===== config.mk =====
export PLATFORM = ihp-sg13g2
export DESIGN_NAME = snn_image_tx_flat
export DESIGN_NICKNAME = d
export VERILOG_FILES = /design/src/rtl/snn_image_tx_if.sv /design/src/rtl/snn_image_tx.sv /design/src/flat_wrapper.sv
export SDC_FILE = /design/constraint.sdc
export NUM_CORES = 1
export LEC_CHECK = 0
export BUFFER_PORTS_ARGS = -buffer_cell sg13g2_buf_1
export CORE_ASPECT_RATIO = 1.25
export CORE_MARGIN = 20
export CORE_UTILIZATION = 61
export DETAILED_ROUTE_END_ITERATION = 6
export GPL_TIMING_DRIVEN = 0
export PLACE_DENSITY = 0.84
export SLEW_MARGIN = 5
export SYNTH_ARGS = -nofsm -noshare
export SYNTH_HDL_FRONTEND = slang
export SYNTH_SLANG_ARGS = --single-unit

===== constraint.sdc =====
create_clock -name clk -period 2.8 [get_ports clk]
set_input_delay 0.28 -clock clk [delete_from_list [all_inputs] [get_ports clk]]
set_output_delay 0.28 -clock clk [all_outputs]
set_load 0.01 [all_outputs]

===== src/rtl/snn_image_tx_if.sv =====
// snn_image_tx_if: control, pixel-memory and UART byte handshake signals of the image streamer.
// master = streamer side, slave = environment side (pixel RAM, UART, host control).
interface snn_image_tx_if #(
    parameter int unsigned ADDR_W = 10
) ();
    logic              start;
    logic              busy;
    logic              done;
    logic [ADDR_W-1:0] pix_addr;
    logic              pix_q;
    logic              tx_start;
    logic [7:0]        tx_data;
    logic              tx_rdy;
    logic              rx_rdy;
    logic [7:0]        rx_data;
    logic [3:0]        digit;
    logic              err;

    modport master (
        input  start, pix_q, tx_rdy, rx_rdy, rx_data,
        output busy, done, pix_addr, tx_start, tx_data, digit, err
    );

    modport slave (
        output start, pix_q, tx_rdy, rx_rdy, rx_data,
        input  busy, done, pix_addr, tx_start, tx_data, digit, err
    );
endinterface


===== src/rtl/snn_image_tx.sv =====
// snn_image_tx: streams a 1-bit image from a synchronous-read pixel memory as
// LSB-first packed bytes over a UART byte handshake, then captures the classifier's
// single result byte.
// Optional feature macro: SNN_RX_TIMEOUT_EN (result wait gives up after TIMEOUT_CYCLES).
module snn_image_tx #(
    parameter int unsigned NUM_PIXELS     = 784,
    parameter int unsigned ADDR_W         = 10,
    parameter int unsigned TIMEOUT_CYCLES = 1000000
) (
    input  logic           clk,
    input  logic           rst,
    snn_image_tx_if.master bus
);
    localparam int unsigned NUM_BYTES = NUM_PIXELS / 8;
    localparam int unsigned BCNT_W    = $clog2(NUM_BYTES + 1);
    localparam int unsigned FCNT_W    = 4;

    typedef enum logic [2:0] {
        IDLE, FETCH, SEND, WAIT_LO, WAIT_HI, RESULT, FIN
    } state_t;

    state_t            state;
    logic [BCNT_W-1:0] byte_cnt;
    logic [FCNT_W-1:0] fcnt;
    logic [7:0]        sr;
    logic              busy;
    logic              done;
    logic [ADDR_W-1:0] pix_addr;
    logic              tx_start;
    logic [7:0]        tx_data;
    logic [3:0]        digit;
    logic              err;

`ifdef SNN_RX_TIMEOUT_EN
    localparam int unsigned TMO_W = $clog2(TIMEOUT_CYCLES + 1);
    logic [TMO_W-1:0] tcnt;
`else
    logic unused_timeout_cfg;
    assign unused_timeout_cfg = |TIMEOUT_CYCLES;
`endif

    // Sequencer: fetch 8 pixels, send byte, wait for UART, repeat; then await result.
    always_ff @(posedge clk) begin
        if (rst) begin
            state    <= IDLE;
            busy     <= 1'b0;
            done     <= 1'b0;
            tx_start <= 1'b0;
            tx_data  <= 8'h00;
            pix_addr <= '0;
            digit    <= 4'h0;
            err      <= 1'b0;
            byte_cnt <= '0;
            fcnt     <= '0;
            sr       <= 8'h00;
`ifdef SNN_RX_TIMEOUT_EN
            tcnt     <= '0;
`endif
        end else begin
            done     <= 1'b0;
            tx_start <= 1'b0;
            case (state)
                IDLE: begin
                    if (bus.start) begin
                        byte_cnt <= '0;
                        pix_addr <= '0;
                        fcnt     <= '0;
                        busy     <= 1'b1;
                        state    <= FETCH;
                    end
                end
                FETCH: begin
                    // read data lags the address by one cycle, so capture runs cycles 1..8
                    if (fcnt != FCNT_W'(0)) begin
                        sr <= {bus.pix_q, sr[7:1]};
                    end
                    if (fcnt < FCNT_W'(7)) begin
                        pix_addr <= pix_addr + ADDR_W'(1);
                    end
                    if (fcnt == FCNT_W'(8)) begin
                        fcnt  <= '0;
                        state <= SEND;
                    end else begin
                        fcnt <= fcnt + FCNT_W'(1);
                    end
                end
                SEND: begin
                    if (bus.tx_rdy) begin
                        tx_start <= 1'b1;
                        tx_data  <= sr;
                        state    <= WAIT_LO;
                    end
                end
                WAIT_LO: begin
                    if (!bus.tx_rdy) begin
                        state <= WAIT_HI;
                    end
                end
                WAIT_HI: begin
                    if (bus.tx_rdy) begin
                        byte_cnt <= byte_cnt + BCNT_W'(1);
                        if (byte_cnt == BCNT_W'(NUM_BYTES - 1)) begin
                            state <= RESULT;
`ifdef SNN_RX_TIMEOUT_EN
                            tcnt  <= '0;
`endif
                        end else begin
                            // address stops at the last pixel; it only advances between bytes
                            pix_addr <= pix_addr + ADDR_W'(1);
                            state    <= FETCH;
                        end
                    end
                end
                RESULT: begin
                    if (bus.rx_rdy) begin
                        digit <= bus.rx_data[3:0];
                        err   <= (bus.rx_data > 8'd9);
                        done  <= 1'b1;
                        state <= FIN;
                    end
`ifdef SNN_RX_TIMEOUT_EN
                    else if (tcnt == TMO_W'(TIMEOUT_CYCLES - 1)) begin
                        digit <= 4'hF;
                        err   <= 1'b1;
                        done  <= 1'b1;
                        state <= FIN;
                    end else begin
                        tcnt <= tcnt + TMO_W'(1);
                    end
`endif
                end
                FIN: begin
                    busy  <= 1'b0;
                    state <= IDLE;
                end
                default: state <= IDLE;
            endcase
        end
    end

    assign bus.busy     = busy;
    assign bus.done     = done;
    assign bus.pix_addr = pix_addr;
    assign bus.tx_start = tx_start;
    assign bus.tx_data  = tx_data;
    assign bus.digit    = digit;
    assign bus.err      = err;
endmodule


===== src/flat_wrapper.sv =====
// flat-port wrapper written by rule: the top's interface ports become plain ports
module snn_image_tx_flat 
#(
    parameter int unsigned NUM_PIXELS     = 784,
    parameter int unsigned ADDR_W         = 10,
    parameter int unsigned TIMEOUT_CYCLES = 1000000
)
  (clk, rst, bus_start, bus_pix_q, bus_tx_rdy, bus_rx_rdy, bus_rx_data, bus_busy, bus_done, bus_pix_addr, bus_tx_start, bus_tx_data, bus_digit, bus_err);
  snn_image_tx_if #(.ADDR_W(ADDR_W)) bus_i ();
  input  logic clk;
  input  logic rst;
  input wire logic [$bits(bus_i.start)-1:0] bus_start;
  input wire logic [$bits(bus_i.pix_q)-1:0] bus_pix_q;
  input wire logic [$bits(bus_i.tx_rdy)-1:0] bus_tx_rdy;
  input wire logic [$bits(bus_i.rx_rdy)-1:0] bus_rx_rdy;
  input wire logic [$bits(bus_i.rx_data)-1:0] bus_rx_data;
  output wire logic [$bits(bus_i.busy)-1:0] bus_busy;
  output wire logic [$bits(bus_i.done)-1:0] bus_done;
  output wire logic [$bits(bus_i.pix_addr)-1:0] bus_pix_addr;
  output wire logic [$bits(bus_i.tx_start)-1:0] bus_tx_start;
  output wire logic [$bits(bus_i.tx_data)-1:0] bus_tx_data;
  output wire logic [$bits(bus_i.digit)-1:0] bus_digit;
  output wire logic [$bits(bus_i.err)-1:0] bus_err;
  assign bus_i.start = bus_start;
  assign bus_i.pix_q = bus_pix_q;
  assign bus_i.tx_rdy = bus_tx_rdy;
  assign bus_i.rx_rdy = bus_rx_rdy;
  assign bus_i.rx_data = bus_rx_data;
  assign bus_busy = bus_i.busy;
  assign bus_done = bus_i.done;
  assign bus_pix_addr = bus_i.pix_addr;
  assign bus_tx_start = bus_i.tx_start;
  assign bus_tx_data = bus_i.tx_data;
  assign bus_digit = bus_i.digit;
  assign bus_err = bus_i.err;
  snn_image_tx #(.NUM_PIXELS(NUM_PIXELS), .ADDR_W(ADDR_W), .TIMEOUT_CYCLES(TIMEOUT_CYCLES)) u_core (.clk(clk), .rst(rst), .bus(bus_i));
endmodule

# After elaboration in Yosys (flattened, before gate mapping)
# Cells that the tools add are included.
# W data, S select, Z words.
# word_totals
wordCells	73
regBits	48
out_inout_bits	26
# classes
order_cmp	2
reduce_logical	16
bitwise_logic	2
mux	23
n_addsub	3
eq_ne	16
# ops
cell	n
$mux W10	4
$pmux W10 S3	1
$mux W3	7
$pmux W3 S6	1
$mux W7	2
$pmux W7 S2	1
$ne A2 B2 Y1 const B	6
$add A10 B1 Y10 const B	1
$reduce_and A2 Y1	5
$eq A3 B3 Y1 const B	3
$gt A8 B4 Y1 const B	1
$mux W4	2
$pmux W4 S2	1
$add A7 B1 Y7 const B	1
$eq A7 B7 Y1 const B	1
$eq A3 B2 Y1 const B	2
$reduce_and A6 Y1	1
$reduce_bool A2 Y1	3
$reduce_and A5 Y1	1
$add A4 B1 Y4 const B	1
$eq A4 B4 Y1 const B	1
$lt A4 B3 Y1 const B	1
$ne A2 B1 Y1 const B	2
$reduce_bool A4 Y1	1
other kinds (8)	12

# Longest topological paths before layout
# Gate-level depths: netlist of the first run.
# logic_depth
depth_word	4
mapped_depth	8
ltp_nobuf	5

# Worst setup path before layout of the first run
# OpenSTA, ideal clock, no wires.
# synth_timing
path_type	register to register
from	reg u_core.byte_cnt[3]
to	reg u_core.pix_addr[8] (netlist: u_core.bus.pix_addr[8])
t_arrival_ps	931
required_ps	2675
path_slack_ps	1744
stages_incl_launch_ff	7
period_less_slack_ps	1056
setup_ps	125
path_cell_list	dfrbpq_1 -> or2_1 -> nor4_2 -> a22oi_1 -> buf_4 -> a21o_1 -> a21oi_1
# synth_via
elab_chain_cells	3
# synth_rtl
item	line_no	source
start, declared	snn_image_tx.sv:23	logic [BCNT_W-1:0] byte_cnt;
start signal, assigned	snn_image_tx.sv:101	byte_cnt <= byte_cnt + BCNT_W'(1);
$eq A7 B7 Y1	snn_image_tx.sv:102	if (byte_cnt == BCNT_W'(NUM_BYTES - 1)) begin
$ne A2 B2 Y1 (no line)	-	
$reduce_and A5 Y1 (no line)	-	
end signal, assigned	snn_image_tx.sv:78	pix_addr <= pix_addr + ADDR_W'(1);
end signal, assigned	snn_image_tx.sv:109	pix_addr <= pix_addr + ADDR_W'(1);
end, declared	snn_image_tx.sv:28	logic [ADDR_W-1:0] pix_addr;
# No other way between the ends.
# A chain may end at the register's enable or synchronous reset.

# Worst setup path in the final report of the first run
# layout_timing
from	reg u_core.state[2]
to	reg u_core.sr[6]
# layout_via
elab_chain_cells	2
# layout_rtl
item	line_no	source
start, declared	snn_image_tx.sv:22	state_t state;
start signal, assigned	snn_image_tx.sv:45	state <= IDLE;
start signal, assigned	snn_image_tx.sv:69	state <= FETCH;
start signal, assigned	snn_image_tx.sv:82	state <= SEND;
$eq A3 B1 Y1	snn_image_tx.sv:62	case (state)
$reduce_and A2 Y1 (no line)	-	
end signal, assigned	snn_image_tx.sv:75	sr <= {bus.pix_q, sr[7:1]};
end, declared	snn_image_tx.sv:25	logic [7:0] sr;
# No other way between the ends.

==> results of run 1 <==
[power by group]
group          internal [µW]  total, µW  switching, µW
Combinational            130        315            185
Clock                    118        254            136
Sequential               979       1000           24.5
[worst reg2reg max path: cells and delay by family (launching register included)]
kind / cells / stage delay [ns]
and+or+nand+nor: 2 / 0.32
AOI/OAI and AO/OA: 2 / 0.26
DFF: 1 / 0.18
buffers and inverters: 5 / 0.63
[kinds of logic after synthesis]
group	after synthesis	share of synthesized area [%]
simple gates	128	24.9
xor+xnor	13	4.26
flops	48	53.1
buf+inv	22	4.39
other cells	1	0.164
compound gates	53	12.3
mux	2	0.820
[cell type report]
type	count	share of cell area [%]
flip-flops and latches	48	45.0
plain buffers	13	2.77
tie cells	48	6.66
inverters	9	0.937
clock buffers	9	2.50
multi-input cells	196	35.8
repair buffers	46	6.38
[per-layer routing]
metal / vias up / share of wire, % / track usage (%)
Metal5: - / 0 / 0
Metal4: 0 / 3.3 / 0
Metal3: 39 / 41 / 9.79
Metal2: 849 / 56 / 19.3
Metal1: 1104 / - / -
[flip-flops by register name, summed over array words and instances (netlist names)]
signal and cells:
u_core.bus.pix_addr 10, u_core.bus.tx_data 8, u_core.sr 8, u_core.byte_cnt 7
u_core.bus.digit 4, u_core.fcnt 4, u_core.state 3, u_core.bus.busy 1
u_core.bus.done 1, u_core.bus.err 1, u_core.bus.tx_start 1
[cells in the final DEF (no fill, tap or decap), drive strengths merged]
| master | synthesis | final |
|---|---|---|
| dfrbpq | 48 | 48 |
| a22oi | 4 | 4 |
| or2 | 2 | 2 |
| nand3b | 1 | 1 |
| xnor2 | 8 | 8 |
| a21oi | 32 | 32 |
| tiehi | 1 | 48 |
| xor2 | 5 | 5 |
| nand4 | 7 | 7 |
| nor2 | 30 | 30 |
| o21ai | 6 | 6 |
| and4 | 1 | 1 |
| and2 | 2 | 2 |
| or3 | 1 | 1 |
| a221oi | 7 | 7 |
| a21o | 4 | 4 |
| nor3 | 7 | 7 |
| inv | 9 | 9 |
| nor2b | 5 | 5 |
| nand2b | 15 | 15 |
| nor4 | 2 | 2 |
| buf | 13 | 68 |
| nand2 | 42 | 42 |
| mux2 | 2 | 2 |
| and3 | 4 | 4 |
| nand3 | 9 | 9 |
[worst max path at each step]
stage / slack [ns] / from / to / depth (start not counted)
floorplan: 1.74 / u_core.byte_cnt[3] / u_core.bus.pix_addr[8] / 6
global placement: 1.55 / bus_tx_rdy / u_core.bus.tx_data[5] / 5
detailed placement: 1.33 / u_core.state[2] / u_core.sr[6] / 9
CTS: 1.30 / u_core.state[2] / u_core.sr[3] / 9
global route: 1.18 / u_core.state[2] / u_core.sr[6] / 9
finish: 1.30 / u_core.state[2] / u_core.sr[6] / 9
[stage by stage]
step                utilization (%)  instance area (µm²)  instances  hold WS (ns)  power, µW
finish                         76.0                 5230        369         0.229       1570
global route                   76.0                 5230        369         0.207       1640
CTS                            76.0                 5230        369         0.210       1580
detailed placement             74.1                 5100        360         0.287       1330
global placement               73.3                 5040        352         0.283       1310
floorplan                         -                 4770        314         0.271       1250
==> results.sh, run 1 <==
export IMPL_dp_final_hpwl_um=5750
export IMPL_clk_pin_slew_ns=0.04
export IMPL_cp_data_required_time_ns=2.90
export IMPL_syn_area_um2=4430
export IMPL_min_to="u_core.bus.digit[0]"
export IMPL_drive_above_1_share_pct=6.23
export IMPL_drv_fanout=0
export IMPL_worst_setup_path_end_kind="flip-flop"
export IMPL_clock_root_buffer="buf_4"
export IMPL_status="completed"
export IMPL_maxCapViolations=0
export IMPL_arrival_ns=1.61
export IMPL_yosysWarnings=1
export IMPL_metal2_length_um=4080
export IMPL_diodes=0
export IMPL_layout_area_seq_um2=2350
export IMPL_multi_input_area_um2=1870
export IMPL_ff2ff_setup_slack_ns=1.30
export IMPL_min_path_type="in -> reg"
export IMPL_fillers=330
export IMPL_setup_viol=0
export IMPL_worst_path_max_fanout=8
export IMPL_dr_wl_metal4_um=244
export IMPL_crit_path_frequent_cell="buf_1"
export IMPL_wl_um=7300
export IMPL_slowest_stage="nand2_1"
export IMPL_slew_headroom_pct=84.9
export IMPL_min_period_ns=1.50
export IMPL_die_width_um=116
export IMPL_tns_ns=0
export IMPL_cp_buffers_inverters=5
export IMPL_ir_drop_uv=1670
export IMPL_syn_avg_cell_area_um2=16.6
export IMPL_cts_setup_buffers=0
export IMPL_place_ws_ns=1.33
export IMPL_timing_rr_start="u_core.state[2]"
export IMPL_ys_types=35
export IMPL_antenna_found_initial=0
export IMPL_p_per_area_nw_per_um2=301
export IMPL_power_leakage_uw=0.121
export IMPL_start_util_pct=64.3
export IMPL_timing_final_crit_share_pct=53.7
export IMPL_htree_levels=3
export IMPL_crit_type="reg -> reg"
export IMPL_grt_max_degree=9
export IMPL_grt_pass1_vias=2026
export IMPL_synthCells=267
export IMPL_tap_cells=0
export IMPL_io_pin_count=40
export IMPL_synth_top_cells_by_count="48 x dfrbpq_1, 41 x nand2_1, 31 x a21oi_1, 29 x nor2_1, 14 x nand2b_1"
export IMPL_drtAntennaViolNets=0
export IMPL_grt_total_usage_pct=6.92
export IMPL_skew_ns=0.00275
export IMPL_hold_start="bus_rx_data[0]"
export IMPL_slew_violations=0
export IMPL_worst_pin_slew_ns=0.378
export IMPL_area_growth_pct=18.2
export IMPL_drtPass1Iterations=4
export IMPL_cts_buffers=9
export IMPL_yosysSeqAreaShare_pct=53.1
export IMPL_drt_iter0_markers=115
export IMPL_crit_family="buffers and inverters"
export IMPL_coreArea_um2=6880
export IMPL_clockBufferDepth=2
export IMPL_port_buffer_count=38
export IMPL_yosysMostFrequentCell="dfrbpq_1"
export IMPL_grt_overflow_total=0
export IMPL_drc_errors=0
export IMPL_hold_violations=0
export IMPL_numClockSinks=48
export IMPL_dr_total_vias=1992
export IMPL_gp_congestion=0.540
export IMPL_wl_metal3_um=2980
export IMPL_dieArea_um2=15700
export IMPL_yosys_area_top_type_share_pct=53.1
export IMPL_cts_tree="done"
export IMPL_clk_latency_ns=0.22
export IMPL_worstReg2RegEnd="u_core.sr[6]"
export IMPL_viasPerCell=5.40
export IMPL_grt_first_pass_wirelength_um=12000
export IMPL_synthFlopType="dfrbpq_1"
export IMPL_holdPathStages=3
export IMPL_cts_hold_buffers=0
export IMPL_synth_area_leaders="dfrbpq_1 53%, nand2_1 6.7%, a21oi_1 6.4%, nor2_1 4.8%, nand2b_1 2.9%"
export IMPL_crit_chain="buf_4 -> buf_1 -> inv_1 -> nand2_1 -> a21oi_2 -> buf_2 -> buf_1 -> nand2b_1 -> a21oi_1"
export IMPL_die_h_um=135
export IMPL_ys_seq_elements=48
export IMPL_timing_fmax_mhz=665
export IMPL_routedWlPerCell_um=19.8
export IMPL_worst_slack_ns=1.30
export IMPL_fin_nets=385
export IMPL_r2r_cells=9
export IMPL_max_stage_delay_ns=0.21
export IMPL_post_cts_resize_count=0
export IMPL_rsz0062_at_grt="false"
export IMPL_start_kind="flip-flop"
export IMPL_synth_area_leader_cell="dfrbpq_1"
export IMPL_rows=24
(Power assumes the default switching activity.)
==> inputs of run 2 (changes only) <==
--- a/config.mk
+++ b/config.mk
@@ -5,13 +5,14 @@
 export SDC_FILE = /design/constraint.sdc
 export NUM_CORES = 1
 export LEC_CHECK = 0
+export ABC_AREA = 1
 export BUFFER_PORTS_ARGS = -buffer_cell sg13g2_buf_1
 export CORE_ASPECT_RATIO = 1.25
 export CORE_MARGIN = 20
-export CORE_UTILIZATION = 61
+export CORE_UTILIZATION = 51
 export DETAILED_ROUTE_END_ITERATION = 6
 export GPL_TIMING_DRIVEN = 0
-export PLACE_DENSITY = 0.84
+export PLACE_DENSITY = 0.75
 export SLEW_MARGIN = 5
 export SYNTH_ARGS = -nofsm -noshare
 export SYNTH_HDL_FRONTEND = slang
==> constraint.sdc (replaced) <==
create_clock -name clk -period 1.3 [get_ports clk]
set_input_delay 0.13 -clock clk [delete_from_list [all_inputs] [get_ports clk]]
set_output_delay 0.13 -clock clk [all_outputs]
set_load 0.01 [all_outputs]
==> run 2 against run 1 <==
Clock power is 120% higher. Setup slack worse by 1.2 ns. Utilization is 8.7 points lower. Power is 150% higher. Critical path depth is 1 higher. First-iteration DRC count is 0.87% lower.
==> results.sh, run 2 <==
export IMPL_hold_start="rst"
export IMPL_coreArea_um2=8070
export IMPL_drc_errors=0
export IMPL_slew_headroom_pct=92.8
export IMPL_grt_total_usage_pct=6.19
export IMPL_timing_rr_start="u_core.state[1]"
export IMPL_ff2ff_setup_slack_ns=0.06
export IMPL_cts_tree="done"
export IMPL_drv_fanout=0
export IMPL_swShare_pct=24.6
export IMPL_final_common_cell="buf_1"
export IMPL_maxCapViolations=0
export IMPL_seq_power_share_pct=60.1
export IMPL_rows=26
export IMPL_syn_area_um2=4340
export IMPL_yosysMostFrequentCell="dfrbpq_1"
export IMPL_power_leakage_uw=0.186
export IMPL_port_buffer_count=39
export IMPL_synthFlopType="dfrbpq_1"
export IMPL_fillers=408
export IMPL_yosysWarnings=1
export IMPL_dr_wl_metal4_um=367
export IMPL_synth_area_leaders="dfrbpq_1 54%, a21oi_1 6.7%, nor2_1 5.2%, inv_1 5.0%, nand2_1 4.8%"
export IMPL_slew_violations=0
export IMPL_timing_final_crit_share_pct=95.6
export IMPL_ir_drop_uv=7200
export IMPL_status="completed"
export IMPL_largest_register="u_core.bus.pix_addr"
export IMPL_top_regs="u_core.bus.pix_addr: 10 flops, u_core.bus.tx_data: 8 flops, u_core.sr: 8 flops"
export IMPL_p_sw_uw=951
export IMPL_worstReg2RegEnd="u_core.bus.pix_addr[9]"
export IMPL_crit_family="simple AND/OR/NAND/NOR gates"
export IMPL_combPwrFrac_pct=25.7
export IMPL_drtPass1Iterations=4
export IMPL_min_period_ns=1.24
export IMPL_clockPowerShare_pct=14.3
export IMPL_synth_top_cells_by_count="48 x dfrbpq_1, 40 x inv_1, 32 x a21oi_1, 31 x nor2_1, 29 x nand2_1"
export IMPL_drt_iter0_markers=114
export IMPL_synthCells=278
export IMPL_slowest_stage="dfrbpq_2"
export IMPL_clk_latency_ns=0.22
export IMPL_timing_fmax_mhz=804
export IMPL_startpoint="u_core.state[1]"
export IMPL_dieArea_um2=17500
export IMPL_crit_path_frequent_cell="buf_1"
export IMPL_tap_cells=0
export IMPL_fin_cells=409
export IMPL_crit_type="reg -> reg"
export IMPL_die_width_um=123
export IMPL_worst_setup_path_end_kind="flip-flop"
export IMPL_grt_overflow_total=0
export IMPL_htree_levels=3
export IMPL_setup_viol=0
export IMPL_numClockSinks=48
export IMPL_grt_pass1_vias=2077
export IMPL_die_h_um=143
export IMPL_p_per_area_nw_per_um2=710
export IMPL_place_ws_ns=-0.426
export IMPL_postPlaceCellArea_um2=5030
export IMPL_layout_common_cells="76 x buf_1, 48 x tiehi, 40 x inv_1, 40 x dfrbpq_1, 32 x a21oi_1"
export IMPL_drtAntennaViolNets=0
export IMPL_area_growth_pct=25.1
export IMPL_wl_um=7830
export IMPL_synth_area_leader_cell="dfrbpq_1"
export IMPL_cts_buffers=9
export IMPL_ys_types=27
export IMPL_worst_path_max_fanout=5
export IMPL_start_kind="flip-flop"
export IMPL_arrival_ns=1.35
export IMPL_antenna_found_initial=0
export IMPL_drive_above_1_share_pct=12.7
export IMPL_max_stage_delay_ns=0.22
export IMPL_viasPerCell=5.17
export IMPL_cts_hold_buffers=0
export IMPL_worst_pin_slew_ns=0.180
export IMPL_yosys_area_top_type_share_pct=54.1
export IMPL_cp_data_required_time_ns=1.40
export IMPL_yosysSeqAreaShare_pct=54.1
export IMPL_gp_congestion=0.504
export IMPL_diodes=0
export IMPL_metal2_length_um=4580
export IMPL_cp_buffers_inverters=4
export IMPL_crit_path_end="u_core.bus.pix_addr[9]"
export IMPL_r2r_cells=10
export IMPL_internal_power_uw=2910
export IMPL_dp_final_hpwl_um=5860
export IMPL_clock_root_buffer="buf_4"
export IMPL_skew_ns=0.00286
export IMPL_io_pin_count=40
export IMPL_crit_cells=10
export IMPL_hold_violations=0
export IMPL_start_util_pct=53.8
export IMPL_grt_first_pass_wirelength_um=12200
export IMPL_fin_nets=425
export IMPL_largest_reg_flops=10
export IMPL_ys_seq_elements=48
export IMPL_clockBufferDepth=2
export IMPL_clk_pin_slew_ns=0.05
export IMPL_design_area_um2=5430
export IMPL_wl_metal3_um=2880
export IMPL_tns_ns=0
export IMPL_min_path_type="in -> reg"
export IMPL_crit_chain="buf_1 -> buf_2 -> nor3_2 -> buf_1 -> nor2_1 -> nor2b_2 -> nor2_2 -> buf_1 -> nand2_1 -> nor2b_1"
export IMPL_routedWlPerCell_um=19.1
export IMPL_worst_slack_ns=0.0570
export IMPL_post_route_util_pct=67.4
export IMPL_syn_avg_cell_area_um2=15.6
export IMPL_dr_total_vias=2115
export IMPL_grt_max_degree=9
export IMPL_dp_cells=372
-- run 2: cell count changes in the layout (fill, tap and decap cells not counted), sizes merged, moves of 6 or more --
cell / previous run / this run
buf: 68 / 92
nand4: 7 / 1
nand2: 42 / 32
inv: 9 / 42
a221oi: 7 / 0
o21ai: 6 / 23
nor3: 7 / 21
nor2b: 5 / 11
nand2b: 15 / 4
-- run 2: worst min path at each step --
stage | to | slack [ns] | depth (start not counted)
2_1_floorplan | u_core.byte_cnt[0] | 0.19 | 1
3_5_place_dp | u_core.bus.tx_data[6] | 0.28 | 2
5_1_grt | u_core.byte_cnt[0] | 0.07 | 2
3_3_place_gp | u_core.bus.tx_data[3] | 0.27 | 2
4_1_cts | u_core.byte_cnt[0] | 0.07 | 2
6_report | u_core.byte_cnt[0] | 0.1 | 2
-- run 2: power groups by stage --
stage	Combinational (µW)	Clock, µW	Sequential, µW
after floorplan	573	0	2340
after global placement	749	0	2340
after detailed placement	795	0	2340
after CTS	914	583	2320
after global routing	1090	627	2330
final	990	551	2320
-- run 2: timing repair --
item                       4_1_cts  5_1_grt
pin swaps                        5       11
setup buffers                   12       18
gates resized for setup         13       13
setup endpoints to repair       24       26
-- run 2: metrics by stage --
step / power, µW / hold WS [ns]
2_1_floorplan: 2910 / 0.189
3_3_place_gp: 3090 / 0.273
3_5_place_dp: 3140 / 0.276
4_1_cts: 3810 / 0.0748
5_1_grt: 4050 / 0.0714
6_report: 3860 / 0.0957
-- run 2: logic make-up (layout without fill, tap and decap cells) --
group,count (synthesis),after routing,synth area share [%]
compound gates,57,57,12.0
other cells,1,48,0.167
buf+inv,50,134,7.81
xor+xnor,4,4,1.34
flops,48,48,54.1
simple gates,118,118,24.5
-- run 2: area by class of cell --
| type | instances | area (µm²) | share of cell area (%) |
|---|---|---|---|
| Sequential cell | 48 | 2370 | 43.5 |
| Multi-Input combinational cell | 179 | 1680 | 30.9 |
| Tie cell | 48 | 348 | 6.41 |
| Buffer | 7 | 56.2 | 1.04 |
| Clock buffer | 9 | 131 | 2.40 |
| Timing Repair Buffer | 76 | 615 | 11.3 |
| Inverter | 42 | 240 | 4.41 |
-- run 2: routing by layer --
| layer | share of wire, % | track usage, % |
|---|---|---|
| Metal5 | 0 | 0 |
| Metal4 | 4.7 | 0.279 |
| Metal3 | 37 | 8.41 |
| Metal2 | 58 | 17.5 |
==> inputs of run 3 (changes only) <==
--- a/config.mk
+++ b/config.mk
@@ -8,7 +8,6 @@
 export ABC_AREA = 1
 export BUFFER_PORTS_ARGS = -buffer_cell sg13g2_buf_1
 export CORE_ASPECT_RATIO = 1.25
-export CORE_MARGIN = 20
 export CORE_UTILIZATION = 51
 export DETAILED_ROUTE_END_ITERATION = 6
 export GPL_TIMING_DRIVEN = 0
==> run 3 against run 2 <==
Power grew 1.3%. Critical endpoint is now u_core.byte_cnt[1]. Sequential share of layout area fell by 0.18 points. Utilization grew 0.067 points. Maximum frequency fell by 2.0%. Highest routed layer unchanged. First-iteration DRC count rose by 1.8%.
==> results.sh, run 3 (synthesis gave the netlist of run 2 again) <==
export IMPL_clock_root_buffer="buf_4"
export IMPL_clockBufferDepth=2
export IMPL_crit_path_end="u_core.byte_cnt[1]"
export IMPL_grt_pass1_vias=1994
export IMPL_worst_path_max_fanout=8
export IMPL_cts_hold_buffers=0
export IMPL_drv_fanout=0
export IMPL_status="completed"
export IMPL_ir_drop_uv=6200
export IMPL_dp_final_hpwl_um=5670
export IMPL_io_pin_count=40
export IMPL_antenna_found_initial=0
export IMPL_crit_type="reg -> reg"
export IMPL_max_stage_delay_ns=0.22
export IMPL_area_growth_pct=25.2
export IMPL_hold_ws_ns=0.0819
export IMPL_fin_nets=421
export IMPL_crit_chain="buf_2 -> nor3_2 -> buf_1 -> nor2_1 -> nor2b_2 -> nor2_2 -> inv_4 -> buf_16 -> buf_16 -> nor3_2"
export IMPL_timing_fmax_mhz=789
export IMPL_cp_buffers_inverters=5
export IMPL_p_per_area_nw_per_um2=719
export IMPL_worst_pin_slew_ns=0.206
export IMPL_rows=26
export IMPL_worst_slack_ns=0.0320
export IMPL_numClockSinks=48
export IMPL_multi_input_area_um2=1680
export IMPL_min_path_type="in -> reg"
export IMPL_coreArea_um2=8070
export IMPL_die_width_um=118
export IMPL_viasPerCell=5.11
export IMPL_crit_cells=10
export IMPL_diodes=0
export IMPL_arrival_ns=1.36
export IMPL_min_period_ns=1.27
export IMPL_place_ws_ns=-0.400
export IMPL_drtPass1Iterations=4
export IMPL_htree_levels=3
export IMPL_metal2_length_um=4530
export IMPL_design_area_um2=5440
export IMPL_maxCapViolations=0
export IMPL_timing_rr_start="u_core.state[1]"
export IMPL_die_h_um=138
export IMPL_drive_above_1_share_pct=12.6
export IMPL_start_kind="flip-flop"
export IMPL_wl_um=7560
export IMPL_cp_data_required_time_ns=1.40
export IMPL_worst_setup_path_end_kind="flip-flop"
export IMPL_cts_tree="done"
export IMPL_postPlaceCellArea_um2=5030
export IMPL_setup_viol=0
export IMPL_cts_buffers=9
export IMPL_crit_family="simple AND/OR/NAND/NOR gates"
export IMPL_drt_iter0_markers=116
export IMPL_r2r_cells=10
export IMPL_routedWlPerCell_um=18.7
export IMPL_dr_total_vias=2071
export IMPL_top_layer_used="Metal4"
export IMPL_port_buffer_count=39
export IMPL_tap_cells=0
export IMPL_fillers=413
export IMPL_top_regs="u_core.bus.pix_addr: 10 flops, u_core.bus.tx_data: 8 flops, u_core.sr: 8 flops"
export IMPL_wl_metal3_um=2770
export IMPL_startpoint="u_core.state[1]"
export IMPL_grt_total_usage_pct=6.52
export IMPL_layout_common_cells="70 x buf_1, 48 x tiehi, 44 x dfrbpq_1"
export IMPL_timing_final_crit_share_pct=97.5
export IMPL_slew_violations=0
export IMPL_power_leakage_uw=0.187
export IMPL_hold_violations=0
export IMPL_dieArea_um2=16200
export IMPL_slowest_stage="dfrbpq_2"
export IMPL_start_util_pct=53.8
export IMPL_slew_headroom_pct=91.8
export IMPL_clk_pin_slew_ns=0.05
export IMPL_grt_overflow_total=0
export IMPL_drc_errors=0
export IMPL_ff2ff_setup_slack_ns=0.03
export IMPL_dr_wl_metal4_um=265
export IMPL_skew_ns=0.00611
export IMPL_rsz0062_at_grt="true"
export IMPL_largest_reg_flops=10
export IMPL_gp_congestion=0.465
export IMPL_clk_latency_ns=0.23
export IMPL_worstReg2RegEnd="u_core.byte_cnt[1]"
export IMPL_final_common_cell="buf_1"
export IMPL_layout_area_seq_um2=2360
export IMPL_largest_register="u_core.bus.pix_addr"
export IMPL_drtAntennaViolNets=0
export IMPL_grt_max_degree=9
export IMPL_grt_first_pass_wirelength_um=11800
## run 3: changes by cell type in the layout (fill, tap and decap cells not counted), sizes merged
cell	delta
buf	-4
## run 3: cell type report
type                       instances  share of cell area (%)
multi-input combinational        179                    30.9
inverter                          42                    4.40
buffer                             8                    1.83
tie                               48                    6.40
sequential                        48                    43.4
clock buffer                       9                    2.40
timing repair buffer              71                    10.7
## run 3: how the worst min path moves through the flow
stage,from,endpoint,cells after the start
after CTS,rst,u_core.byte_cnt[0],2
after global routing,rst,u_core.byte_cnt[0],2
final,rst,u_core.byte_cnt[0],2
after floorplan,rst,u_core.byte_cnt[0],1
after detailed placement,u_core.bus.tx_data[6],u_core.bus.tx_data[6],2
after global placement,u_core.bus.tx_data[3],u_core.bus.tx_data[3],2
## run 3: where the power goes
| part | internal [µW] | switching (µW) |
|---|---|---|
| clock | 254 | 304 |
| combinational | 476 | 559 |
| sequential | 2230 | 86.0 |
| total | 2960 | 948 |
## run 3: worst reg2reg max path, delay by kind of cell, from the launching register on
family / cells / stage delay, ns
buf+inv: 5 / 0.44
flops: 1 / 0.22
simple gates: 5 / 0.48
## run 3: through the flow
| step | power, µW | utilization (%) | std cells | setup TNS, ns |
|---|---|---|---|---|
| after floorplan | 2910 | - | 325 | 0 |
| after global placement | 3090 | 61.6 | 364 | 0 |
| after detailed placement | 3130 | 62.3 | 372 | -4.08 |
| after CTS | 3800 | 65.4 | 390 | 0 |
| after global routing | 4110 | 67.4 | 405 | -0.101 |
| final | 3910 | 67.4 | 405 | 0 |
## run 3: what timing repair did
item                                    4_1_cts  5_1_grt
pin swaps                                     4        9
gates resized for setup                      11       10
setup buffers                                 9       16
endpoints found under the setup margin       24       18
## run 3: metal layers
| layer | vias up | global-route usage, % |
|---|---|---|
| Metal1 | 1142 | - |
| Metal2 | 880 | 18.4 |
| Metal3 | 49 | 8.67 |
| Metal4 | 0 | 0.231 |
| Metal5 | - | 0 |
